===== config.mk =====
export PLATFORM = ihp-sg13g2
export DESIGN_NAME = imem_loader
export DESIGN_NICKNAME = d
export VERILOG_FILES = /design/src/rtl/loader_pkg.sv /design/src/rtl/loader_word_asm.sv /design/src/rtl/imem_loader.sv
export SDC_FILE = /design/constraint.sdc
export NUM_CORES = 1
export LEC_CHECK = 0
export ABC_AREA = 1
export BUFFER_PORTS_ARGS = -buffer_cell sg13g2_buf_4
export CORE_MARGIN = 20
export CORE_UTILIZATION = 38
export CTS_CLUSTER_DIAMETER = 40
export DETAILED_ROUTE_END_ITERATION = 8
export PLACE_DENSITY = 0.57
export SLEW_MARGIN = 30
export SYNTH_ARGS = -nofsm -noshare
export SYNTH_HDL_FRONTEND = slang
export SYNTH_SLANG_ARGS = --single-unit

===== constraint.sdc =====
create_clock -name clk -period 1.2 [get_ports clk]
set_input_delay 0.06 -clock clk [delete_from_list [all_inputs] [get_ports clk]]
set_output_delay 0.06 -clock clk [all_outputs]
set_load 0.005 [all_outputs]

===== src/rtl/loader_pkg.sv =====
// Shared constants for the instruction-memory loader: FSM state encoding
// and the framing constants of the byte protocol.
package loader_pkg;

    localparam logic [2:0] ST_LEN   = 3'd0;
    localparam logic [2:0] ST_DATA  = 3'd1;
    localparam logic [2:0] ST_WRITE = 3'd2;
    localparam logic [2:0] ST_CSUM  = 3'd3;
    localparam logic [2:0] ST_DONE  = 3'd4;
    localparam logic [2:0] ST_ERR   = 3'd5;

    localparam int         HDR_BYTES  = 4;
    localparam int         WORD_BYTES = 4;
    localparam logic [7:0] CSUM_INIT  = 8'h00;

endpackage


===== src/rtl/loader_word_asm.sv =====
// Little-endian byte-to-word assembler: shifts bytes in from the top so that
// byte k of a group of four ends up in bits [8k+7:8k].
module loader_word_asm
    import loader_pkg::*;
(
    input  logic        clk,
    input  logic        rst,
    input  logic        byte_valid,
    input  logic [7:0]  byte_data,
    output logic [31:0] word,
    output logic [31:0] word_next,
    output logic [1:0]  byte_cnt,
    output logic        word_last
);

    logic [31:0] shreg;
    logic [1:0]  cnt;

    // word_next lets the caller see a completed word in the same cycle its
    // last byte is accepted (the header length check depends on this).
    assign word_next = {byte_data, shreg[31:8]};
    assign word_last = byte_valid && (cnt == 2'(WORD_BYTES - 1));
    assign word      = shreg;
    assign byte_cnt  = cnt;

    // NOTE: sequential state uses non-blocking assignments so every flop
    // samples the pre-edge values regardless of statement order.
    always_ff @(posedge clk) begin
        if (rst) begin
            shreg <= '0;
            cnt   <= '0;
        end else if (byte_valid) begin
            shreg <= word_next;
            cnt   <= cnt + 2'd1;
        end
    end

endmodule


===== src/rtl/imem_loader.sv =====
// Streams a length-prefixed, XOR-checksummed program from a byte source into
// BRAM port A and holds the core in reset until the image is verified.
module imem_loader
    import loader_pkg::*;
#(
    parameter int          MAX_WORDS      = 1024,
    parameter logic [31:0] BASE_ADDR      = 32'h0,
    parameter int          TIMEOUT_CYCLES = 1000000
) (
    input  logic        clk,
    input  logic        rst,
    input  logic        rx_valid,
    input  logic [7:0]  rx_data,
    output logic        rx_ready,
    output logic [3:0]  mem_we,
    output logic [31:0] mem_addr,
    output logic [31:0] mem_din,
    output logic        core_rst_n,
    output logic        done,
    output logic        err
);

    localparam int IDX_W = $clog2(MAX_WORDS + 1);
    localparam int TMO_W = $clog2(TIMEOUT_CYCLES + 1);

    logic [2:0]       state, state_next;
    logic [IDX_W-1:0] idx, idx_inc, n_words;
    logic [7:0]       csum;
    logic [TMO_W-1:0] tmo;
    logic             done_r, err_r, core_rst_n_r;

    logic        accept, asm_valid, word_last, tmo_en, tmo_hit;
    logic [31:0] word, word_next;
    logic [1:0]  byte_cnt;

    assign rx_ready  = (state != ST_WRITE);
    assign accept    = rx_valid && rx_ready;
    assign asm_valid = accept && ((state == ST_LEN) || (state == ST_DATA));
    assign idx_inc   = idx + IDX_W'(1);

    loader_word_asm u_word_asm (
        .clk        (clk),
        .rst        (rst),
        .byte_valid (asm_valid),
        .byte_data  (rx_data),
        .word       (word),
        .word_next  (word_next),
        .byte_cnt   (byte_cnt),
        .word_last  (word_last)
    );

    // The idle timer only runs while a load is actually in progress.
    assign tmo_en  = (state == ST_DATA) || (state == ST_CSUM) ||
                     ((state == ST_LEN) && (byte_cnt != 2'd0));
    assign tmo_hit = tmo_en && !accept && (tmo == TMO_W'(TIMEOUT_CYCLES - 1));

    // NOTE: state_next gets a default before the case so no path leaves it
    // unassigned, which would otherwise infer a latch.
    always_comb begin
        state_next = state;
        case (state)
            ST_LEN: begin
                if (word_last) begin
                    if ((word_next == '0) || (word_next > 32'(MAX_WORDS)))
                        state_next = ST_ERR;
                    else
                        state_next = ST_DATA;
                end
            end
            ST_DATA:  if (word_last) state_next = ST_WRITE;
            ST_WRITE: state_next = (idx_inc == n_words) ? ST_CSUM : ST_DATA;
            ST_CSUM: begin
                if (accept)
                    state_next = (rx_data == csum) ? ST_DONE : ST_ERR;
            end
            ST_DONE:  state_next = ST_DONE;
            ST_ERR:   state_next = ST_ERR;
            default:  state_next = ST_ERR;
        endcase
        if (tmo_hit)
            state_next = ST_ERR;
    end

    always_ff @(posedge clk) begin
        if (rst) begin
            state        <= ST_LEN;
            idx          <= '0;
            n_words      <= '0;
            csum         <= CSUM_INIT;
            tmo          <= '0;
            done_r       <= 1'b0;
            err_r        <= 1'b0;
            core_rst_n_r <= 1'b0;
        end else begin
            state        <= state_next;
            done_r       <= (state_next == ST_DONE);
            err_r        <= (state_next == ST_ERR);
            core_rst_n_r <= (state_next == ST_DONE);

            // Out-of-range lengths go straight to ERR, so truncation is harmless.
            if ((state == ST_LEN) && word_last)
                n_words <= word_next[IDX_W-1:0];
            if ((state == ST_DATA) && accept)
                csum <= csum ^ rx_data;
            if (state == ST_WRITE)
                idx <= idx_inc;

            if (accept)
                tmo <= '0;
            else if (tmo_en && (tmo != TMO_W'(TIMEOUT_CYCLES)))
                tmo <= tmo + TMO_W'(1);
        end
    end

    assign mem_we     = (state == ST_WRITE) ? 4'b1111 : 4'b0000;
    assign mem_addr   = BASE_ADDR + (32'(idx) << 2);
    assign mem_din    = word;
    assign done       = done_r;
    assign err        = err_r;
    assign core_rst_n = core_rst_n_r;

endmodule


* Yosys cells after proc, flatten, opt, wreduce, memory -nomap -nowiden *
Index checks and enable logic that the tools add are counted.

storage, ports and cells
  register bits = 89
  bits of input ports = 11
  output and inout port bits = 72
  word-level logic and storage cells = 53

cells by class
  add/sub/neg operators = 3
  $lt $le $gt $ge = 1
  eq/ne operators = 12
  multiplexer cells = 9
  bitwise gates (word level) = 1
  reduce and logical (&&, ||, !) cells = 18

operators with widths
  cell                   count
  $gt 32x11->1 const B   1
  $logic_not 32->1       1
  $add 20x1->20 const B  1
  $eq 20x20->1 const B   1
  $ne 20x20->1 const B   1
  $mux 3                 5
  $pmux 3 s5             1
  $add 11x1->11 const B  1
  $eq 11x11->1           1
  $eq 3x3->1 const B     3
  $logic_and 1x1->1      9
  $eq 8x8->1             1
  $xor 8x8->8            1
  $eq 3x2->1 const B     2
  $logic_or 1x1->1       4
  $mux 4                 1
  $eq 3x1->1 const B     1
  $logic_not 3->1        1
  $ne 3x2->1 const B     1
  $add 2x1->2 const B    1
  $eq 2x2->1 const B     1
  $mux 2                 1
  $reduce_bool 2->1      1
  $reduce_or 2->1        1
  2 further kinds        2

* Depth between registers and ports, before layout *
Gate-level depths: netlist of the first run.

  word-level depth = 8
  gate-level depth with buffers = 14

* By module *
A second synthesis of the first run with hierarchy kept.

second synthesis, totals
  cell total of the unflattened synthesis = 581
  area total of the unflattened synthesis = 9,099.2 um^2

modules (own cells, without submodules)
  module           times used  cells each  area each (um^2)  sequential area each (um^2)
  imem_loader      1           397         5,628.2           2,694.4
  loader_word_asm  1           184         3,470.9           1,665.6

* Least setup slack after synthesis of the first run *
No wires, ideal clock.

  path type = register to register
  start = register idx[0]
  end = register state[1]
  arrival = 1,241 ps
  required time = 1,079 ps
  slack = -163 ps
  cell stages (with the launch flop) = 10
  buffers on the path = 1
  period minus slack after synthesis = 1,363 ps
  cell sequence = dfrbpq_1 -> buf_8 -> nand2_2 -> nor3_2 -> nand4_1 -> nor3_2 -> xnor2_1 -> xor2_1 -> nand3_1 -> a21oi_2

between the ends
  longest elaborated chain between the ends = 5

RTL lines
  element                 RTL line            source
  start, declared         imem_loader.sv:27   logic [IDX_W-1:0] idx, idx_inc, n_words;
  start signal, assigned  imem_loader.sv:106  idx <= idx_inc;
  $add 11x1->11           imem_loader.sv:39   assign idx_inc = idx + IDX_W'(1);
  $eq 11x11->1            imem_loader.sv:71   ST_WRITE: state_next = (idx_inc == n_words) ? ST_CSUM : ST_DATA;
  $mux 2                  imem_loader.sv:71
  $pmux 3 s5              imem_loader.sv:61   case (state)
  $mux 3                  imem_loader.sv:80   if (tmo_hit)
  end signal, assigned    imem_loader.sv:95   state <= state_next;
  end, declared           imem_loader.sv:26   logic [2:0] state, state_next;

Every way passes these cells.
A chain may end at the register's enable or synchronous reset.

* Worst setup path in the final report of the first run *
  start = register tmo[3]
  end = register tmo[17]

between the ends
  longest elaborated chain between the ends = 2
  elaborated cells between the ends (all ways) = 3

RTL lines
  element                                                                RTL line            source
  start, declared                                                        imem_loader.sv:29   logic [TMO_W-1:0] tmo;
  start signal, assigned                                                 imem_loader.sv:111  tmo <= tmo + TMO_W'(1);
  parallel branches: the longest is 2 deep, another holds $add 20x1->20  --

Parallel ways; which one is timed is not known.

==> results.md, run 1 <==
- Outcome: finished with violations
- Failing checks: max-fanout violations, negative setup slack
- Count of pins over their slew limit: 0
- Total GRT Usage: 6.95%
- Slew margin rel.: 91.1%
- Endpoints failing setup: 27
- WP data required: 1.37 ns
- RSZ-0062 raised after global routing: yes
- Clock share of power: 38.7%
- Post-layout min period: 1.42 ns
- Post-Syn Area: 8120 um2
- Comb power frac: 6.6%
- Cell Area, Placed: 10500 um2
- DP Worst Slack: -0.149 ns
- Die width: 186 um
- Slew at the pin closest to its max-slew limit: 0.222 ns
- PwrDens: 620 nW/um2
- Yosys warnings: 1
- I/O Pins: 83
- Reg2reg end: tmo[17]
- Most common cell after layout, fill and taps aside: buf_1
- Hold_sp: rx_data[2]
- CP Capture Type: flop
- Clk slew on worst S/H paths: 0.03 ns
- Fin Clk Skew: 0.0103 ns
- DRC viols: 0
- Max VDD drop: 11.7 mV
- FF-to-FF Start: tmo[3]
- Yosys reg bits: 89
- Routed wire per std cell: 21.0 um
- P_int: 6.37 mW
- Vias in the first global route: 4349
- Crit Path Class: reg -> reg
- Maxcap violations: 0
- Final cycle utilization of the critical path: 118%
- Die ar.: 34600 um2
- Power share of the sequential group: 54.7%
- Top_reg_cell synth: dfrbpq_1
- First-pass DRT Iterations: 4
- Iteration-0 DRC Markers: 254
- Fmax: 706 MHz
- Root Buffer: buf_8
- # clock sinks: 89
- First-pass GRT wire length: 27300 um
- Min-delay worst type: in -> reg
- CTS Buf Count: 17
- Worst reg2reg path depth: 9
- Switching Share: 16.3%
- Largest net degree at the start of global routing: 17
- Post-synthesis sequential area ratio: 53.7%
- Pins over their fanout limit: 1
- Syn avg cell area: 15.3 um2
- IO buf count: 61
- Hold depth: 4
- CORE AREA: 20400 um2
- Die H: 186 um
- Clk Latency, worst-skew pair: 0.30 ns
- GR Overflow Total: 0
- Fin util: 60.1%
- Initial Util: 39.8%
- Vias: 4272
- Layout cell share with drive strength beyond 1: 27.1%
- Hold Path Sink: csum[2]
- Hpwl dp: 13600 um
- H-tree levels: 4
- Area delta synth->final: 51.2%
- Reg2Reg Setup Slack: -0.22 ns
- WHS: 0.0280 ns
- CP Max Fanout: 4
- Setup tns final: -2.63 ns
- Layout net count: 855
- Final wirelength: 17800 um
- Startpoint type of the worst setup path: flop
- Num rows: 37
- Fill cell count: 1089
- Via-to-Cell Ratio: 5.03
- Final Hold Viols: 0
- Most frequent cells in the layout: buf_1 (111), tiehi (89), dfrbpq_1 (80), buf_4 (68), o21ai_1 (66)
- Initial antenna violation count: 0
- Clock Tree Buf Depth: 2
- Final instance area: 12300 um2
- P_sw: 1.24 mW
- CP arrival: 1.59 ns
- Antenna Violating Nets Remaining: 0
- Final worst setup slack: -0.216 ns
- Yosys cell types: 27
- CTS tree: done
- Tap cell count: 0
- Post-Syn Instances: 530
- RePlAce Congestion: 0.530
- Static leakage: 594 nW
- Diode count: 0
-- power by group through the flow --
stage                     combinational [mW]  sequential [mW]  clock, mW
after floorplan                        0.200             4.19          0
after global placement                 0.410             4.19          0
after detailed placement               0.412             4.19          0
after CTS                              0.436             4.16       3.00
after global routing                   0.554             4.17       3.12
final                                  0.501             4.16       2.95
-- Yosys cell counts, types with 2 or more instances --
| master | count | area share, % |
|---|---|---|
| nand2_1 | 44 | 3.9 |
| nand2_2 | 4 | 0.54 |
| nand3_1 | 14 | 1.6 |
| nand4_1 | 14 | 1.9 |
| nor2_1 | 38 | 3.4 |
| nand2b_1 | 6 | 0.67 |
| dfrbpq_1 | 89 | 54 |
| xnor2_1 | 13 | 2.3 |
| nor3_2 | 4 | 0.80 |
| a21oi_1 | 72 | 8.0 |
| nor2b_1 | 4 | 0.45 |
| o21ai_1 | 66 | 7.4 |
| nor2_2 | 2 | 0.27 |
| nor4_1 | 9 | 1.2 |
| buf_1 | 45 | 4.0 |
| nor3_1 | 18 | 2.0 |
| and2_1 | 2 | 0.22 |
| inv_1 | 69 | 4.6 |
| xor2_1 | 9 | 1.6 |
-- what timing repair did --
| action | in CTS | in global routing |
|---|---|---|
| endpoints found under the setup margin | 32 | 65 |
| hold buffers | 8 | 1 |
| resized for setup | 22 | 109 |
| pin swaps | 10 | 26 |
| hold endpoints to repair | 14 | 1 |
| setup buffers | 21 | 19 |
-- critical path, cell delays in order (launching register included) --
cell and delay, ns:
dfrbpq_2 0.20, inv_4 0.03, nor4_2 0.18, nand2_2 0.09, nor2_2 0.08, nand4_1 0.18
nor3_2 0.18, nand3_1 0.18, nand2_1 0.07, nor2b_1 0.10
-- through the flow --
step | std cells | power, mW
final | 849 | 7.61
after global routing | 849 | 7.84
after CTS | 838 | 7.59
after detailed placement | 786 | 4.61
after global placement | 786 | 4.60
after floorplan | 638 | 4.39
-- cell type report --
class | count | area, um2 | share of cell area, %
clock buffer | 17 | 749 | 6.10
timing repair buffer | 234 | 2590 | 21.1
multi-input combinational | 323 | 3300 | 26.9
tie | 110 | 798 | 6.50
inverter | 69 | 421 | 3.43
sequential | 89 | 4380 | 35.7
clock inverter | 7 | 38.1 | 0.310
-- sequential cells by signal, summed over array words and instances, names as in the netlist, 2 cells and up --
name / count
idx: 11
state: 3
csum: 8
n_words: 11
u_word_asm.word: 32
u_word_asm.byte_cnt: 2
tmo: 20
-- logic make-up after synthesis --
family                    share of synthesized area (%)
other                                             0.179
DFF                                                53.7
AOI/OAI and AO/OA                                  15.7
xor gates and xnor gates                           3.93
buffers and inverters                              9.05
and+or+nand+nor                                    17.4
-- routing by layer --
| metal | GRT usage [%] | routed length, um |
|---|---|---|
| Metal2 | 17.0 | 9670 |
| Metal3 | 11.3 | 7830 |
| Metal5 | 0 | 0 |
| Metal4 | 0.104 | 298 |
-- worst max-delay path by stage --
stage	startpoint	end	slack, ns	depth (start not counted)
finish	tmo[3]	tmo[17]	-0.22	9
global placement	idx[1]	state[1]	-0.08	12
detailed placement	tmo[4]	tmo[17]	-0.15	9
global route	tmo[3]	tmo[14]	-0.33	10
floorplan	idx[0]	state[1]	-0.16	9
CTS	idx[1]	state[1]	-0.15	12
Note: power is estimated with default switching activity, not from simulation.
==> inputs of run 2 (changes only) <==
Settings changed: ABC_CLOCK_PERIOD_IN_PS set to 1600, CELL_PAD_IN_SITES_DETAIL_PLACEMENT set to 2, CELL_PAD_IN_SITES_GLOBAL_PLACEMENT set to 2, CORE_UTILIZATION 38 to 36, PLACE_DENSITY 0.57 to 0.77.
Clock period 1.2 ns to 1.6 ns, I/O delays scaled along.
==> run 2 against run 1 <==
Net effect:
- clock power down 25%
- sequential share of layout area up 5.0 points
- cell area down 13%
- via count down 7.6%
- non-clock buffer count down 114
- the run ends with max-fanout violations unresolved
- combinational power down 40%
- register-to-register slack better by 0.29 ns
- global-route usage up 0.28 points
- hold slack worse by 0.010 ns
- critical path depth up 2
==> results.md, run 2 (same netlist as run 1, synthesis figures left out) <==
- Slew at the pin closest to its max-slew limit: 0.337 ns (+0.115 ns)
- Highest routed metal layer: Metal4
- Fmax: 657 MHz (-6.9%)
- GR Overflow Total: 0 (unchanged)
- Min-delay worst type: in -> reg
- Crit-path slowest cell: dfrbpq_1
- Top Family by Delay on Critical Path: simple AND/OR/NAND/NOR gates
- Power share of the sequential group: 55.6% (+0.9 points)
- Area delta synth->final: 32.3%
- Outcome: finished with violations
- Via-to-Cell Ratio: 5.37 (+6.7%)
- Diode count: 0 (unchanged)
- Fin Clk Skew: 0.00518 ns (-0.00509 ns)
- Final wirelength: 19100 um (+7.1%)
- FF-to-FF Start: idx[2]
- Placed Cells: 690 (-12%)
- Fin util: 48.6% (-12 points)
- # clock sinks: 89 (unchanged)
- Layout cell share with drive strength beyond 1: 13.7% (-13 points)
- CP arrival: 1.70 ns (+0.11 ns)
- Final cycle utilization of the critical path: 95.1% (-23 points)
- Initial Util: 36.8% (-3.0 points)
- Buffer and inverter count on the worst path: 3 (+2)
- Initial antenna violation count: 0 (unchanged)
- Clock Tree Buf Depth: 2 (unchanged)
- Num rows: 39 (+5.4%)
- WL Metal2: 10800 um (+12%)
- Switching Share: 16.2% (-0.11 points)
- Failing checks: max-fanout violations
- Largest net degree at the start of global routing: 17 (unchanged)
- Pins over their fanout limit: 1 (unchanged)
- P_int: 4.72 mW (-26%)
- Final Hold Viols: 0 (unchanged)
- DRC viols: 0 (unchanged)
- Maxcap violations: 0 (unchanged)
- RSZ-0062 raised after global routing: yes
- Fill cell count: 1459 (+34%)
- Vias: 3947 (-7.6%)
- CORE AREA: 22100 um2 (+8.2%)
- P_sw: 913 uW (-26%)
- Most frequent cells in the layout: tiehi (89), dfrbpq_1 (88), inv_1 (76), a21oi_1 (72), o21ai_1 (66)
- Final worst setup slack: 0.0786 ns (+0.294 ns)
- Total Power: 5.64 mW (-26%)
- Clk Latency, worst-skew pair: 0.30 ns (about the same)
- Startpoint type of the worst setup path: flop
- Slew margin rel.: 86.5% (-4.6 points)
- Die width: 190 um (+2.2%)
- CTS tree: done
- Post-layout min period: 1.52 ns (+0.106 ns)
- Layout net count: 741 (-13%)
- Hpwl dp: 14800 um (+8.5%)
- Worst path most repeated cell: buf_2
- Iteration-0 DRC Markers: 162 (-36%)
- Setup tns final: 0 ns (+2.63 ns)
- WL Metal4: 159 um (-47%)
- Max VDD drop: 14.0 mV (+20%)
- Max FFs per register: 32 (unchanged)
- Die ar.: 36200 um2 (+4.3%)
- DP Worst Slack: 0.00223 ns (+0.151 ns)
- Static leakage: 743 nW (+25%)
- CP Capture Type: flop
- Routed wl Metal3: 8090 um (+3.3%)
- Antenna Violating Nets Remaining: 0 (unchanged)
- RePlAce Congestion: 0.549 (+3.6%)
- Hold_sp: rx_data[5]
- CTS Buf Count: 17 (unchanged)
- Clk slew on worst S/H paths: 0.03 ns (about the same)
- Root Buffer: buf_8
- Total GRT Usage: 7.23% (+0.28 points)
- Cells along the critical path: inv_1, nor3_2, nand4_1, buf_2, buf_2, xnor2_1, xor2_1, nand2_1, nor2_1, nand3_1, a21oi_2
- Clock share of power: 39.1% (+0.4 points)
- H-tree levels: 4 (unchanged)
- Count of pins over their slew limit: 0 (unchanged)
- PwrDens: 525 nW/um2 (-15%)
- Die H: 190 um (+2.2%)
- Endpoints failing setup: 0 (-100%)
- Tap cell count: 0 (unchanged)
- Slowest stage delay, CP: 0.23 ns (+0.03 ns)
- Routed wire per std cell: 25.9 um (+24%)
- Vias in the first global route: 4301 (-1.1%)
- WP data required: 1.78 ns (+0.41 ns)
- IO buf count: 61 (unchanged)
- First-pass GRT wire length: 29900 um (+9.6%)
- CP Max Fanout: 5 (+1)
- Reg2Reg Setup Slack: 0.08 ns (+0.29 ns)
- Fin cells: 735 (-13%)
- Crit Path Class: reg -> reg
- First-pass DRT Iterations: 6 (+2)
- I/O Pins: 83 (unchanged)
- CP startpoint: idx[2]
- Comb power frac: 5.3% (-1.3 points)
- Most common cell after layout, fill and taps aside: tiehi
==> run 2: cell count changes in the layout (fill, tap and decap cells not counted), moves of 9 or more <==
| cell | previous run | this run |
|---|---|---|
| a21oi_1 | 63 | 72 |
| a21oi_2 | 10 | 1 |
| buf_1 | 111 | 43 |
| buf_2 | 30 | 8 |
| buf_8 | 17 | 1 |
| inv_1 | 59 | 76 |
| inv_2 | 13 | 0 |
| nand2_1 | 25 | 43 |
| nand2_2 | 23 | 5 |
| nor2_1 | 23 | 37 |
| nor2_2 | 17 | 3 |
| nor3_1 | 4 | 18 |
| nor3_2 | 18 | 4 |
==> run 2: layout make-up <==
class	instances	area (um2)	area share [%]
sequential	89	4360	40.6
multi-input combinational	323	3010	28.1
timing repair buffer	120	1400	13.0
clock inverter	7	38.1	0.355
tie	110	798	7.43
clock buffer	17	749	6.98
inverter	69	376	3.50
==> run 2: power groups by stage <==
stage | logic (mW) | registers, mW | clock network, mW
5_1_grt | 0.342 | 3.14 | 2.35
2_1_floorplan | 0.150 | 3.14 | 0
4_1_cts | 0.292 | 3.13 | 2.26
3_3_place_gp | 0.271 | 3.15 | 0
3_5_place_dp | 0.279 | 3.16 | 0
6_report | 0.300 | 3.13 | 2.20
==> run 2: path summary, 6_finish.rpt <==
kind | end | cells past startpoint
setup / recovery | state[1] | 11
hold / removal | u_word_asm.word[29] | 3
hold reg to reg | tmo[3] | 2
setup reg to reg | state[1] | 11
==> run 2: through the flow <==
step           hold slack, ns  instance area [um2]
2_1_floorplan           0.221                 8900
3_3_place_gp            0.259                 9710
3_5_place_dp            0.260                 9710
4_1_cts               0.00206                10600
5_1_grt                0.0131                10700
6_report               0.0177                10700
==> run 2: metal layers <==
| metal | GRT usage (%) | up-vias |
|---|---|---|
| Metal5 | 0 | - |
| Metal4 | 0 | 0 |
| Metal3 | 10.8 | 28 |
| Metal2 | 19.0 | 1805 |
| Metal1 | - | 2114 |
==> run 2: worst reg2reg max path, stage delays in order, from the launching register on <==
cell	delay, ns
dfrbpq_1	0.23
inv_1	0.08
nor3_2	0.16
nand4_1	0.13
buf_2	0.12
buf_2	0.09
xnor2_1	0.13
xor2_1	0.14
nand2_1	0.07
nor2_1	0.07
nand3_1	0.12
a21oi_2	0.07
==> run 2: what timing repair did <==
| item | in CTS | in global routing |
|---|---|---|
| hold endpoints to repair | 12 | 1 |
| resized for setup | 0 | 6 |
| hold buffers | 7 | 1 |
| pin swaps | 1 | 10 |
| setup endpoints to repair | 1 | 11 |
| setup buffers | 1 | 12 |
